==> src/rtl/btn_rx_pkg.sv <==
// Shared definitions for the button pattern receiver and the LED rotator.
package btn_rx_pkg;

  typedef enum logic {
    IDLE    = 1'b0,
    COLLECT = 1'b1
  } rx_state_e;

  localparam int FRAME_BITS = 8;

  // Power-on LED pattern, also used by the rotator so both agree after reset.
  localparam logic [7:0] DEFAULT_RESET_PATTERN = 8'b0001_1111;

endpackage

==> src/rtl/button_debouncer.sv <==
// One push-button input path: 2-flop synchroniser, debounce counter and
// rising-edge detector producing a single-cycle press pulse.
module button_debouncer #(
  parameter int DEBOUNCE_CYCLES = 250_000
) (
  input  logic clk,
  input  logic rst,
  input  logic raw,
  output logic level,
  output logic press_pulse
);

  localparam int CNT_W = $clog2(DEBOUNCE_CYCLES);
  localparam logic [CNT_W-1:0] CNT_LAST = CNT_W'(DEBOUNCE_CYCLES - 1);

  logic             sync_p0;
  logic             sync_p1;
  logic [CNT_W-1:0] cnt;
  logic             level_prev;

  // Two-flop synchroniser for the asynchronous raw button.
  always_ff @(posedge clk) begin
    if (rst) begin
      sync_p0 <= 1'b0;
      sync_p1 <= 1'b0;
    end else begin
      sync_p0 <= raw;
      sync_p1 <= sync_p0;
    end
  end

  // Accept a new level only after it has disagreed for DEBOUNCE_CYCLES clocks in a row.
  always_ff @(posedge clk) begin
    if (rst) begin
      level <= 1'b0;
      cnt   <= '0;
    end else if (sync_p1 == level) begin
      cnt <= '0;
    end else if (cnt == CNT_LAST) begin
      level <= sync_p1;
      cnt   <= '0;
    end else begin
      cnt <= cnt + 1'b1;
    end
  end

  // Delayed copy of the debounced level for press (0->1) detection.
  always_ff @(posedge clk) begin
    if (rst) begin
      level_prev <= 1'b0;
    end else begin
      level_prev <= level;
    end
  end

  assign press_pulse = level & ~level_prev;

endmodule

==> src/rtl/button_pattern_receiver.sv <==
// Builds an 8-bit LED pattern from a '0' button and a '1' button, MSB first,
// and publishes each completed frame with a single-cycle valid strobe.
module button_pattern_receiver
  import btn_rx_pkg::*;
#(
  parameter int         DEBOUNCE_CYCLES = 250_000,
  parameter int         TIMEOUT_CYCLES  = 50_000_000,
  parameter logic [7:0] RESET_PATTERN   = DEFAULT_RESET_PATTERN
) (
  input  logic       clk,
  input  logic       rst,
  input  logic       btn_zero_raw,
  input  logic       btn_one_raw,
  output logic [7:0] pattern,
  output logic       pattern_valid,
  output logic       frame_err,
  output logic       busy,
  output logic [3:0] bit_count
);

  localparam logic [31:0] TIMEOUT_LAST = 32'(TIMEOUT_CYCLES - 1);
  localparam logic [3:0]  LAST_BIT     = 4'(FRAME_BITS - 1);

  rx_state_e             state, state_nxt;
  logic [FRAME_BITS-1:0] sr, sr_nxt;
  logic [3:0]            bit_count_nxt;
  logic [31:0]           tcnt, tcnt_nxt;
  logic [7:0]            pattern_nxt;
  logic                  valid_nxt;
  logic                  err_nxt;

  logic level_zero, level_one;
  logic press_zero, press_one;
  logic single, both, bit_in;
  logic [FRAME_BITS-1:0] shifted;

  button_debouncer #(.DEBOUNCE_CYCLES(DEBOUNCE_CYCLES)) u_deb_zero (
    .clk         (clk),
    .rst         (rst),
    .raw         (btn_zero_raw),
    .level       (level_zero),
    .press_pulse (press_zero)
  );

  button_debouncer #(.DEBOUNCE_CYCLES(DEBOUNCE_CYCLES)) u_deb_one (
    .clk         (clk),
    .rst         (rst),
    .raw         (btn_one_raw),
    .level       (level_one),
    .press_pulse (press_one)
  );

  assign single  = press_zero ^ press_one;
  assign both    = press_zero & press_one;
  assign bit_in  = press_one;
  assign shifted = {sr[FRAME_BITS-2:0], bit_in};
  assign busy    = (state == COLLECT);

  // State, shift register, timeout counter and registered outputs.
  always_ff @(posedge clk) begin
    if (rst) begin
      state         <= IDLE;
      sr            <= '0;
      bit_count     <= '0;
      tcnt          <= '0;
      pattern       <= RESET_PATTERN;
      pattern_valid <= 1'b0;
      frame_err     <= 1'b0;
    end else begin
      state         <= state_nxt;
      sr            <= sr_nxt;
      bit_count     <= bit_count_nxt;
      tcnt          <= tcnt_nxt;
      pattern       <= pattern_nxt;
      pattern_valid <= valid_nxt;
      frame_err     <= err_nxt;
    end
  end

  // Frame collection: shift on single presses, abort on timeout or simultaneous presses.
  always_comb begin
    state_nxt     = state;
    sr_nxt        = sr;
    bit_count_nxt = bit_count;
    tcnt_nxt      = tcnt;
    pattern_nxt   = pattern;
    valid_nxt     = 1'b0;
    err_nxt       = 1'b0;
    case (state)
      IDLE: begin
        // Simultaneous presses while idle are simply ignored.
        if (single) begin
          sr_nxt        = shifted;
          bit_count_nxt = 4'd1;
          tcnt_nxt      = '0;
          state_nxt     = COLLECT;
        end
      end
      COLLECT: begin
        if (both) begin
          err_nxt       = 1'b1;
          sr_nxt        = '0;
          bit_count_nxt = '0;
          tcnt_nxt      = '0;
          state_nxt     = IDLE;
        end else if (single) begin
          sr_nxt   = shifted;
          tcnt_nxt = '0;
          if (bit_count == LAST_BIT) begin
            pattern_nxt   = shifted;
            valid_nxt     = 1'b1;
            bit_count_nxt = '0;
            state_nxt     = IDLE;
          end else begin
            bit_count_nxt = bit_count + 4'd1;
          end
        end else if (tcnt == TIMEOUT_LAST) begin
          err_nxt       = 1'b1;
          sr_nxt        = '0;
          bit_count_nxt = '0;
          tcnt_nxt      = '0;
          state_nxt     = IDLE;
        end else if (tcnt != 32'hFFFF_FFFF) begin
          tcnt_nxt = tcnt + 32'd1;
        end
      end
      default: state_nxt = IDLE;
    endcase
  end

endmodule
==> config.mk <==
export PLATFORM = ihp-sg13g2
export DESIGN_NAME = button_pattern_receiver
export DESIGN_NICKNAME = d
export VERILOG_FILES = /design/src/rtl/btn_rx_pkg.sv /design/src/rtl/button_debouncer.sv /design/src/rtl/button_pattern_receiver.sv
export SDC_FILE = /design/constraint.sdc
export NUM_CORES = 1
export LEC_CHECK = 0
export BUFFER_PORTS_ARGS = -buffer_cell sg13g2_buf_1
export CORE_MARGIN = 22
export CORE_UTILIZATION = 56
export CTS_BUF_LIST = sg13g2_buf_8
export CTS_CLUSTER_DIAMETER = 100
export DETAILED_ROUTE_END_ITERATION = 7
export PLACE_DENSITY_LB_ADDON = 0.12
export REMOVE_ABC_BUFFERS = 1
export SLEW_MARGIN = 20
export SYNTH_ARGS = -nofsm -noshare
export SYNTH_HDL_FRONTEND = slang
export SYNTH_SLANG_ARGS = --single-unit
export TNS_END_PERCENT = 100
==> constraint.sdc <==
create_clock -name clk -period 1.5 [get_ports clk]
set_input_delay 0.075 -clock clk [delete_from_list [all_inputs] [get_ports clk]]
set_output_delay 0.075 -clock clk [all_outputs]
set_load 0.05 [all_outputs]
==> results.yml, run 1 <==
sta:
  timing.clock.skew_ns: 0.00569
  timing.hold.ws_ns: 0.232
  hold_violations: 0
  rsz0062_at_grt: "yes"
  setup_viol: 0
  drv_slew: 0
  max_freq_mhz: 695
  max-slew-margin-rel_pct: 88.9
  minimum_period_implied_by_the_final_worst_setup_slack_ns: 1.44
  tightest_slew_ns: 0.277
  period_share_pct: 95.9
  number_of_max_fanout_violations_in_the_final_report: 1
  finalWorstSetupSlack_ns: 0.0621
layout:
  drive_gt1_share_pct: 7.86
  diodes: 0
  area_delta_synth_final_pct: 22.6
  final_instance_count_excl_fillers: 802
  finish.net_count: 794
drt:
  detail_route.first_pass.iterations: 4
  wl_per_cell_um: 19.9
  drt_wl_total_um: 15900
  antenna_violating_nets_left: 0
  vias_per_cell: 5.63
  vias: 4515
  drt-initial-drc-count: 208
  remaining_drcs: 0
synth:
  largest_family_of_logic_cells_by_synthesized_area: "simple AND/OR/NAND/NOR gates"
  ys_warn_count: 1
  synth_xor_xnor_area_share_pct: 5.94
  multiplexer_share_of_the_synthesized_area_pct: 0.977
  synth_simple_gate_area_share_pct: 27.3
  synth.distinct_cells: 29
  yosysSeqAreaShare_pct: 51.7
  synthesis.area_per_instance_sq_um: 16.3
  synth_compound_gate_area_share_pct: 8.95
  synth_flop_cell: "sg13g2_dfrbpq_1"
  synth_seq_cells: 98
  synthesis.area_sq_mm: 0.00928
  synth_cells: 570
setup_path:
  critical_path.max_fanout: 5
  worstSetupStartpointType: "flip-flop"
  arrival_time_at_the_worst_endpoint_ns: 1.52
  worst-setup-path-type: "reg -> reg"
  critical_path.endpoint_type: "flip-flop"
  timing.critical_path.required_ns: 1.59
clocking:
  clk_root_buffer_cell: "sg13g2_buf_8"
  ctsHtreeMaxLevel: 4
  cts_tree: "built"
  max-clock-path-buffers: 2
  cts.sink_count: 98
  clk_latency_ns: 0.23
  numCtsBuffers: 17
  clk_pin_slew_worst_paths_ns: 0.04
global_routing:
  grt_pass1_wl_um: 25700
  grt_usage_pct: 7.39
  grt_overflow_total: 0
  grt_pass1_vias: 4373
  grt_start_max_net_pins: 17
  grt_antenna_before_repair: 0
pwr:
  p_total_mw: 5.12
  power_share_of_the_clock_group_pct: 29.8
  share_comb_of_total_power_pct: 1.4
  power.ir.vdd_worst_mv: 11.6
  power_leakage_nw: 342
  seq_power_share_pct: 68.8
  net_sw_share_pct: 14.3
  power_switching_uw: 731
  internal_power_mw: 4.39
  powerDensity_mw_per_mm2: 450
die:
  io_pins: 19
  floorplan.die.width_um: 173
  chipHeight_um: 173
  rows: 33
  start_util_pct: 57.9
  core-area_sq_mm: 0.0160
  design.die.area_sq_mm: 0.0298
  taps: 0
hold_path:
  worstHoldPathType: "in -> reg"
place:
  buffer_ports.inserted: 18
  detailedPlacementHpwl_um: 11700
  dp_slack_ns: -0.0941
  dp_cells: 716
  gp_congestion: 0.466
flow_run:
  timing.max_cap.violations: 0
outcome:
  failing_checks: "fanout limit"
  status: "complete, but fails checks"
power by group through the flow:
stage / clock network, mW / logic [mW] / registers, mW
after detailed placement: 0 / 0.0624 / 3.56
after global routing: 1.66 / 0.0824 / 3.52
after floorplan: 0 / 0.0380 / 3.56
after global placement: 0 / 0.0616 / 3.56
final: 1.53 / 0.0703 / 3.52
after CTS: 1.56 / 0.0657 / 3.52
final timing paths:
path                      start                  to  slack (ns)  cells after the start
max reg2reg            tcnt[21]            tcnt[11]        0.06                      8
min                         rst            tcnt[24]        0.23                      3
max                    tcnt[21]            tcnt[11]        0.06                      8
min reg2reg  u_deb_zero.sync_p0  u_deb_zero.sync_p1        0.26                      1
state kept, by name (all words and copies together), names as in the netlist, 4 cells and up:
register and count:
tcnt 32, u_deb_one.cnt 18, u_deb_zero.cnt 18, pattern 8
sr 7, bit_count 4
cells by family after synthesis:
| kind of cell | count (synthesis) |
|---|---|
| buffers and inverters | 66 |
| flip-flops | 98 |
| AND/OR/NAND/NOR | 275 |
| other | 1 |
| multiplexers | 5 |
| AO/OA/AOI/OAI | 87 |
| XOR/XNOR | 38 |
Yosys cell counts, types with 2 or more instances:
master	number	area (sq um)
sg13g2_nor2b_1	14	127
sg13g2_and4_1	10	145
sg13g2_and3_1	7	88.9
sg13g2_xor2_1	18	261
sg13g2_a21oi_1	37	336
sg13g2_or2_1	5	45.4
sg13g2_nand2_1	33	240
sg13g2_dfrbpq_1	98	4800
sg13g2_a22oi_1	13	141
sg13g2_a21o_1	2	25.4
sg13g2_nor3_1	11	99.8
sg13g2_nand2b_1	8	72.6
sg13g2_nand4_1	33	359
sg13g2_nor4_2	4	87.1
sg13g2_inv_1	24	131
sg13g2_o21ai_1	33	299
sg13g2_buf_4	2	29.0
sg13g2_nor4_1	10	109
sg13g2_or4_1	3	43.5
sg13g2_nor2_1	78	566
sg13g2_xnor2_1	20	290
sg13g2_nand3_1	33	299
sg13g2_a221oi_1	2	29.0
sg13g2_buf_1	31	225
sg13g2_nand3b_1	5	63.5
sg13g2_buf_2	9	81.6
sg13g2_mux2_1	5	90.7
sg13g2_and2_1	21	191
routing by layer:
layer   share of wire, %  global-route usage, %  routed length (um)
Metal3                40                   11.0                6410
Metal2                55                   19.5                8710
Metal4               5.0                 0.0935                 801
Metal5                 0                      0                   0
critical path: stages, from the launching register on:
cell and delay [ns]:
sg13g2_dfrbpq_2 0.19, sg13g2_nand4_1 0.17, sg13g2_buf_2 0.13, sg13g2_nor4_2 0.17, sg13g2_buf_1 0.12, sg13g2_nand3_1 0.10
sg13g2_buf_1 0.15, sg13g2_a21o_1 0.13, sg13g2_a221oi_1 0.14
cell type report:
| class | count | area (sq um) |
|---|---|---|
| timing repair buffer | 146 | 1180 |
| clock inverter | 14 | 76.2 |
| sequential | 98 | 4820 |
| fill | 766 | 4670 |
| multi-input combinational | 405 | 4060 |
| tie | 98 | 711 |
| inverter | 24 | 131 |
| clock buffer | 17 | 401 |
through the flow:
step / utilization, % / setup TNS [ns] / cell area, sq um
detailed placement: 64.5 / -1.26 / 10300
global placement: 64.5 / -0.427 / 10300
global route: 70.9 / -0.316 / 11400
CTS: 68.1 / -0.00102 / 10900
finish: 70.9 / 0 / 11400
floorplan: - / -5.46 / 9650
timing repair:
item / CTS / global route
setup buffers: 7 / 49
endpoints found under the hold margin: 2 / 0
endpoints found under the setup margin: 29 / 48
resized for setup: 3 / 32
hold buffers: 2 / 0
pin swaps: 4 / 30
placed cells by master, fill, tap and decap left out, types with 18 or more instances in the layout:
cell,synthesis,layout
sg13g2_xnor2_1,20,20
sg13g2_and2_1,21,18
sg13g2_buf_8,0,20
sg13g2_a21oi_1,37,34
sg13g2_dfrbpq_1,98,89
sg13g2_nand2_1,33,33
sg13g2_inv_1,24,38
sg13g2_nand4_1,33,33
sg13g2_buf_1,31,122
sg13g2_nor2_1,78,76
sg13g2_o21ai_1,33,33
sg13g2_xor2_1,18,18
sg13g2_tiehi,1,98
sg13g2_nand3_1,33,33
Note: power is estimated with default switching activity, not from simulation.
==> run 2, diff against run 1 <==
--- a/config.mk
+++ b/config.mk
@@ -5,12 +5,12 @@
 export SDC_FILE = /design/constraint.sdc
 export NUM_CORES = 1
 export LEC_CHECK = 0
-export BUFFER_PORTS_ARGS = -buffer_cell sg13g2_buf_1
 export CORE_MARGIN = 22
-export CORE_UTILIZATION = 56
+export CORE_UTILIZATION = 58
 export CTS_BUF_LIST = sg13g2_buf_8
 export CTS_CLUSTER_DIAMETER = 100
 export DETAILED_ROUTE_END_ITERATION = 7
+export DONT_BUFFER_PORTS = 1
 export PLACE_DENSITY_LB_ADDON = 0.12
 export REMOVE_ABC_BUFFERS = 1
 export SLEW_MARGIN = 20
==> results.yml, run 2 (synthesized netlist as in run 1, its figures left out) <==
sta:
  minimum_period_implied_by_the_final_worst_setup_slack_ns: 1.52
  rsz0062_at_grt: "yes"
  timing.hold.ws_ns: -0.101
  setup_viol: 5
  max-slew-margin-rel_pct: 87.8
  drv_slew: 0
  tightest_slew_ns: 0.305
  period_share_pct: 101
  timing.clock.skew_ns: 0.00414
  max_freq_mhz: 659
  finalWorstSetupSlack_ns: -0.0178
  hold_violations: 29
  number_of_max_fanout_violations_in_the_final_report: 1
place:
  detailedPlacementHpwl_um: 11200
  buffer_ports.inserted: 0
  gp_congestion: 0.495
  detailed_place.area_sq_mm: 0.0101
layout:
  reg_top3: "tcnt: 32 flops, u_deb_one.cnt: 18 flops, u_deb_zero.cnt: 18 flops"
  stdcell_area_sq_mm: 0.0110
  finish.net_count: 740
  layout_commonest_cell: "sg13g2_tiehi"
  layout_common_cells: "98 x sg13g2_tiehi, 94 x sg13g2_dfrbpq_1, 77 x sg13g2_nor2_1, 61 x sg13g2_buf_1, 38 x sg13g2_inv_1"
  largest_register_ffs: 32
  drive_gt1_share_pct: 7.35
  largest_reg_by_ff_count: "tcnt"
  diodes: 0
  postLayoutCoreUtil_pct: 69.9
  area_delta_synth_final_pct: 18.6
die:
  taps: 0
  rows: 33
  design.die.area_sq_mm: 0.0291
  core-area_sq_mm: 0.0157
  chipHeight_um: 171
  io_pins: 19
  floorplan.die.width_um: 171
  start_util_pct: 59.0
clocking:
  clk_latency_ns: 0.23
  clk_pin_slew_worst_paths_ns: 0.04
  ctsHtreeMaxLevel: 4
  max-clock-path-buffers: 2
  postCtsHoldBufs: 10
  clk_root_buffer_cell: "sg13g2_buf_8"
  numCtsBuffers: 17
  cts.sink_count: 98
  cts_tree: "built"
drt:
  wl_per_cell_um: 20.7
  drt-initial-drc-count: 218
  vias: 4403
  antenna_violating_nets_left: 0
  drt_wl_total_um: 15500
  detail_route.first_pass.iterations: 4
  vias_per_cell: 5.89
  remaining_drcs: 0
outcome:
  status: "complete, but fails checks"
  failing_checks: "hold timing, fanout limit, setup timing"
flow_run:
  timing.max_cap.violations: 0
setup_path:
  worst-setup-path-type: "reg -> reg"
  critical_path.endpoint_type: "flip-flop"
  worstSetupStartpointType: "flip-flop"
  timing.critical_path.required_ns: 1.61
  critical_path.max_fanout: 8
  arrival_time_at_the_worst_endpoint_ns: 1.62
pwr:
  p_total_mw: 5.11
  power.ir.vdd_worst_mv: 7.63
  powerDensity_mw_per_mm2: 464
  power_leakage_nw: 343
global_routing:
  grt_pass1_vias: 4284
  grt_start_max_net_pins: 44
  grt_pass1_wl_um: 25500
  grt_overflow_total: 0
  grt_usage_pct: 7.43
  grt_antenna_before_repair: 0
hold_path:
  worstHoldPathType: "in -> reg"
[run 2: cell types whose count changed in the layout (fill, tap and decap cells not counted), moves of 2 or more]
cell,before,now
sg13g2_buf_4,4,2
sg13g2_buf_2,15,18
sg13g2_and2_2,3,1
sg13g2_dlygate4sd3_1,2,10
sg13g2_buf_1,122,61
sg13g2_a21oi_1,34,36
sg13g2_and2_1,18,20
sg13g2_buf_8,20,18
sg13g2_dfrbpq_2,9,4
sg13g2_a21oi_2,3,1
sg13g2_dfrbpq_1,89,94
[run 2: cell type report]
class | count | area (sq um)
fill | 751 | 4740
multi-input combinational | 405 | 4060
clock inverter | 14 | 76.2
inverter | 24 | 131
clock buffer | 17 | 401
tie | 98 | 711
timing repair buffer | 92 | 822
sequential | 98 | 4810
[run 2: final timing paths]
kind	startpoint	end	slack, ns	depth (start not counted)
max	tcnt[10]	tcnt[21]	-0.02	10
min	rst	tcnt[18]	-0.10	1
max reg2reg	tcnt[10]	tcnt[21]	-0.02	10
min reg2reg	u_deb_one.cnt[0]	u_deb_one.cnt[0]	0.31	1
[run 2: routing by layer]
| layer | track usage [%] | wire, um |
|---|---|---|
| Metal2 | 19.7 | 8400 |
| Metal3 | 11.0 | 6270 |
| Metal4 | 0.141 | 809 |
| Metal5 | 0 | 35 |
[run 2: repair_timing]
action | CTS | global route
pin swaps | 1 | 13
gates cloned | 0 | 0
endpoints found under the setup margin | 1 | 46
endpoints found under the hold margin | 36 | 28
setup buffers | 1 | 16
resized for setup | 0 | 22
[run 2: critical path, stage by stage, from the launching register on]
cell and delay (ns):
sg13g2_dfrbpq_1 0.22, sg13g2_nand4_1 0.16, sg13g2_buf_2 0.13, sg13g2_nor4_2 0.14, sg13g2_buf_2 0.13, sg13g2_nand4_1 0.19
sg13g2_buf_1 0.12, sg13g2_and2_2 0.11, sg13g2_buf_8 0.09, sg13g2_nand4_1 0.05, sg13g2_a21oi_1 0.07
[run 2: stage by stage]
stage | TNS (ns) | std cells | setup slack, ns | hold slack (ns)
6_report | -0.0637 | 748 | -0.0178 | -0.101
3_5_place_dp | 0 | 690 | 0.0101 | 0.150
4_1_cts | 0 | 732 | 0.00116 | -0.0977
2_1_floorplan | -5.46 | 625 | -0.263 | 0.128
5_1_grt | -1.15 | 748 | -0.0754 | -0.109
3_3_place_gp | 0 | 690 | 0.0430 | 0.150
[run 2: report_power, final]
group / internal [mW] / switching (mW)
combinational: 0.0147 / 0.0450
sequential: 3.52 / 0.00218
clock: 0.855 / 0.675
total: 4.39 / 0.722
==> run 3, diff against run 2 <==
==> constraint.sdc (replaced) <==
create_clock -name clk -period 1.4 [get_ports clk]
set_input_delay 0.07 -clock clk [delete_from_list [all_inputs] [get_ports clk]]
set_output_delay 0.07 -clock clk [all_outputs]
set_load 0.1 [all_outputs]
==> results.yml, run 3 (synthesized netlist as in run 1, its figures left out) <==
global_routing:
  grt_overflow_total: 0
  grt_antenna_before_repair: 0
  grt_pass1_wl_um: 25200
  grt_usage_pct: 7.36
  grt_start_max_net_pins: 44
  grt_pass1_vias: 4349
die:
  start_util_pct: 59.0
  taps: 0
  rows: 33
  io_pins: 19
  chipHeight_um: 171
  design.die.area_sq_mm: 0.0291
  core-area_sq_mm: 0.0157
  floorplan.die.width_um: 171
sta:
  max-slew-margin-rel_pct: 80.9
  period_share_pct: 104
  hold_violations: 28
  number_of_max_fanout_violations_in_the_final_report: 1
  setup_viol: 28
  minimum_period_implied_by_the_final_worst_setup_slack_ns: 1.46
  max_freq_mhz: 685
  finalWorstSetupSlack_ns: -0.0600
  rsz0062_at_grt: "yes"
  timing.clock.skew_ns: 0.00401
  tightest_slew_ns: 0.480
  timing.hold.ws_ns: -0.109
  drv_slew: 0
clocking:
  cts.sink_count: 98
  numCtsBuffers: 17
  max-clock-path-buffers: 2
  clk_latency_ns: 0.23
  cts_tree: "built"
  clk_root_buffer_cell: "sg13g2_buf_8"
  ctsHtreeMaxLevel: 4
  clk_pin_slew_worst_paths_ns: 0.03
  postCtsHoldBufs: 11
layout:
  drive_gt1_share_pct: 8.23
  num-fill-cells: 699
  reg_top3: "tcnt: 32 flops, u_deb_one.cnt: 18 flops, u_deb_zero.cnt: 18 flops"
  finish.net_count: 782
  largest_register_ffs: 32
  multi_input_area_sq_mm: 0.00407
  stdcell_area_sq_mm: 0.0114
  area_delta_synth_final_pct: 23.0
  sequential_cell_area_sq_mm: 0.00480
  largest_reg_by_ff_count: "tcnt"
  layout_common_cells: "98 x sg13g2_dfrbpq_1, 98 x sg13g2_tiehi, 93 x sg13g2_buf_1, 76 x sg13g2_nor2_1, 38 x sg13g2_inv_1"
  diodes: 0
place:
  buffer_ports.inserted: 0
  detailedPlacementHpwl_um: 11300
  detailed_place.area_sq_mm: 0.0104
  gp_congestion: 0.496
setup_path:
  worst-setup-path-type: "reg -> reg"
  worstSetupStartpointType: "flip-flop"
  reg2reg_setup_slack_ns: -0.06
  critical_path.max_fanout: 4
  crit-reg2reg-launch: "tcnt[10]"
  regToRegEndpoint: "tcnt[13]"
  arrival_time_at_the_worst_endpoint_ns: 1.56
  timing.reg2reg.worst_path_depth: 9
  timing.critical_path.required_ns: 1.50
  critical_path.endpoint_type: "flip-flop"
pwr:
  power_leakage_nw: 334
  power.ir.vdd_worst_mv: 8.93
  p_total_mw: 5.46
  powerDensity_mw_per_mm2: 478
drt:
  remaining_drcs: 0
  drt_wl_total_um: 15700
  vias_per_cell: 5.70
  antenna_violating_nets_left: 0
  detail_route.first_pass.iterations: 4
  drt-initial-drc-count: 267
  vias: 4503
  wl_per_cell_um: 19.9
outcome:
  failing_checks: "hold timing, fanout limit, setup timing"
  status: "complete, but fails checks"
hold_path:
  origin_of_the_worst_min_delay_path: "rst"
  min_delay_worst_endpoint: "tcnt[10]"
  hold_path_depth: 1
  worstHoldPathType: "in -> reg"
flow_run:
  timing.max_cap.violations: 0
## run 3: area by class of cell
type	instances	area share, %
clock buffers	17	3.51
repair buffers	134	10.8
tie cells	98	6.23
clock inverters	14	0.667
multi-input cells	405	35.6
inverters	24	1.14
flip-flops and latches	98	42.0
## run 3: critical path, cell delays in order (launching register included)
cell and delay (ns):
sg13g2_dfrbpq_1 0.22, sg13g2_nand4_1 0.13, sg13g2_buf_1 0.11, sg13g2_nor4_1 0.13
sg13g2_buf_1 0.14, sg13g2_nand4_1 0.18, sg13g2_nand2_1 0.13, sg13g2_buf_2 0.13
sg13g2_a22oi_1 0.08, sg13g2_a21oi_1 0.09
## run 3: where the power goes
part           internal (mW)  total (mW)  switching [mW]
Combinational         0.0184      0.0679          0.0494
Clock                  0.915        1.62           0.703
Sequential              3.77        3.77         0.00197
Total                   4.71        5.46           0.755
## run 3: metal layers
layer   global-route usage (%)  vias to the layer above  routed length, um
Metal1                       -                     2369                  -
Metal2                    19.9                     1989               8690
Metal3                    10.3                      140               6240
Metal4                   0.440                        5                743
Metal5                       0                        -                 32
## run 3: timing repair
action	CTS	global route
hold endpoints to repair	36	28
pin swaps	7	35
cloned	0	0
resized for setup	7	30
endpoints found under the setup margin	31	58
setup buffers	11	14
## run 3: per-stage QoR
step | hold WS (ns) | cells | setup WS [ns] | utilization (%) | setup TNS (ns)
global route | -0.110 | 790 | -0.168 | 72.5 | -4.26
global placement | 0.145 | 723 | -0.00274 | 66.0 | -0.00274
finish | -0.109 | 790 | -0.0600 | 72.5 | -0.782
CTS | -0.107 | 776 | -0.0137 | 71.0 | -0.0193
detailed placement | 0.143 | 723 | -0.0651 | 66.0 | -0.751
floorplan | 0.123 | 625 | -0.598 | - | -15.37
## run 3: worst max path at each step
| stage | from | end | slack (ns) | cells after the start |
|---|---|---|---|---|
| after detailed placement | tcnt[3] | tcnt[22] | -0.07 | 8 |
| after floorplan | busy | tcnt[17] | -0.60 | 4 |
| after global routing | tcnt[14] | tcnt[13] | -0.17 | 10 |
| after CTS | tcnt[19] | tcnt[14] | -0.01 | 8 |
| final | tcnt[10] | tcnt[13] | -0.06 | 9 |
| after global placement | tcnt[22] | bit_count[2] | -0.003 | 8 |
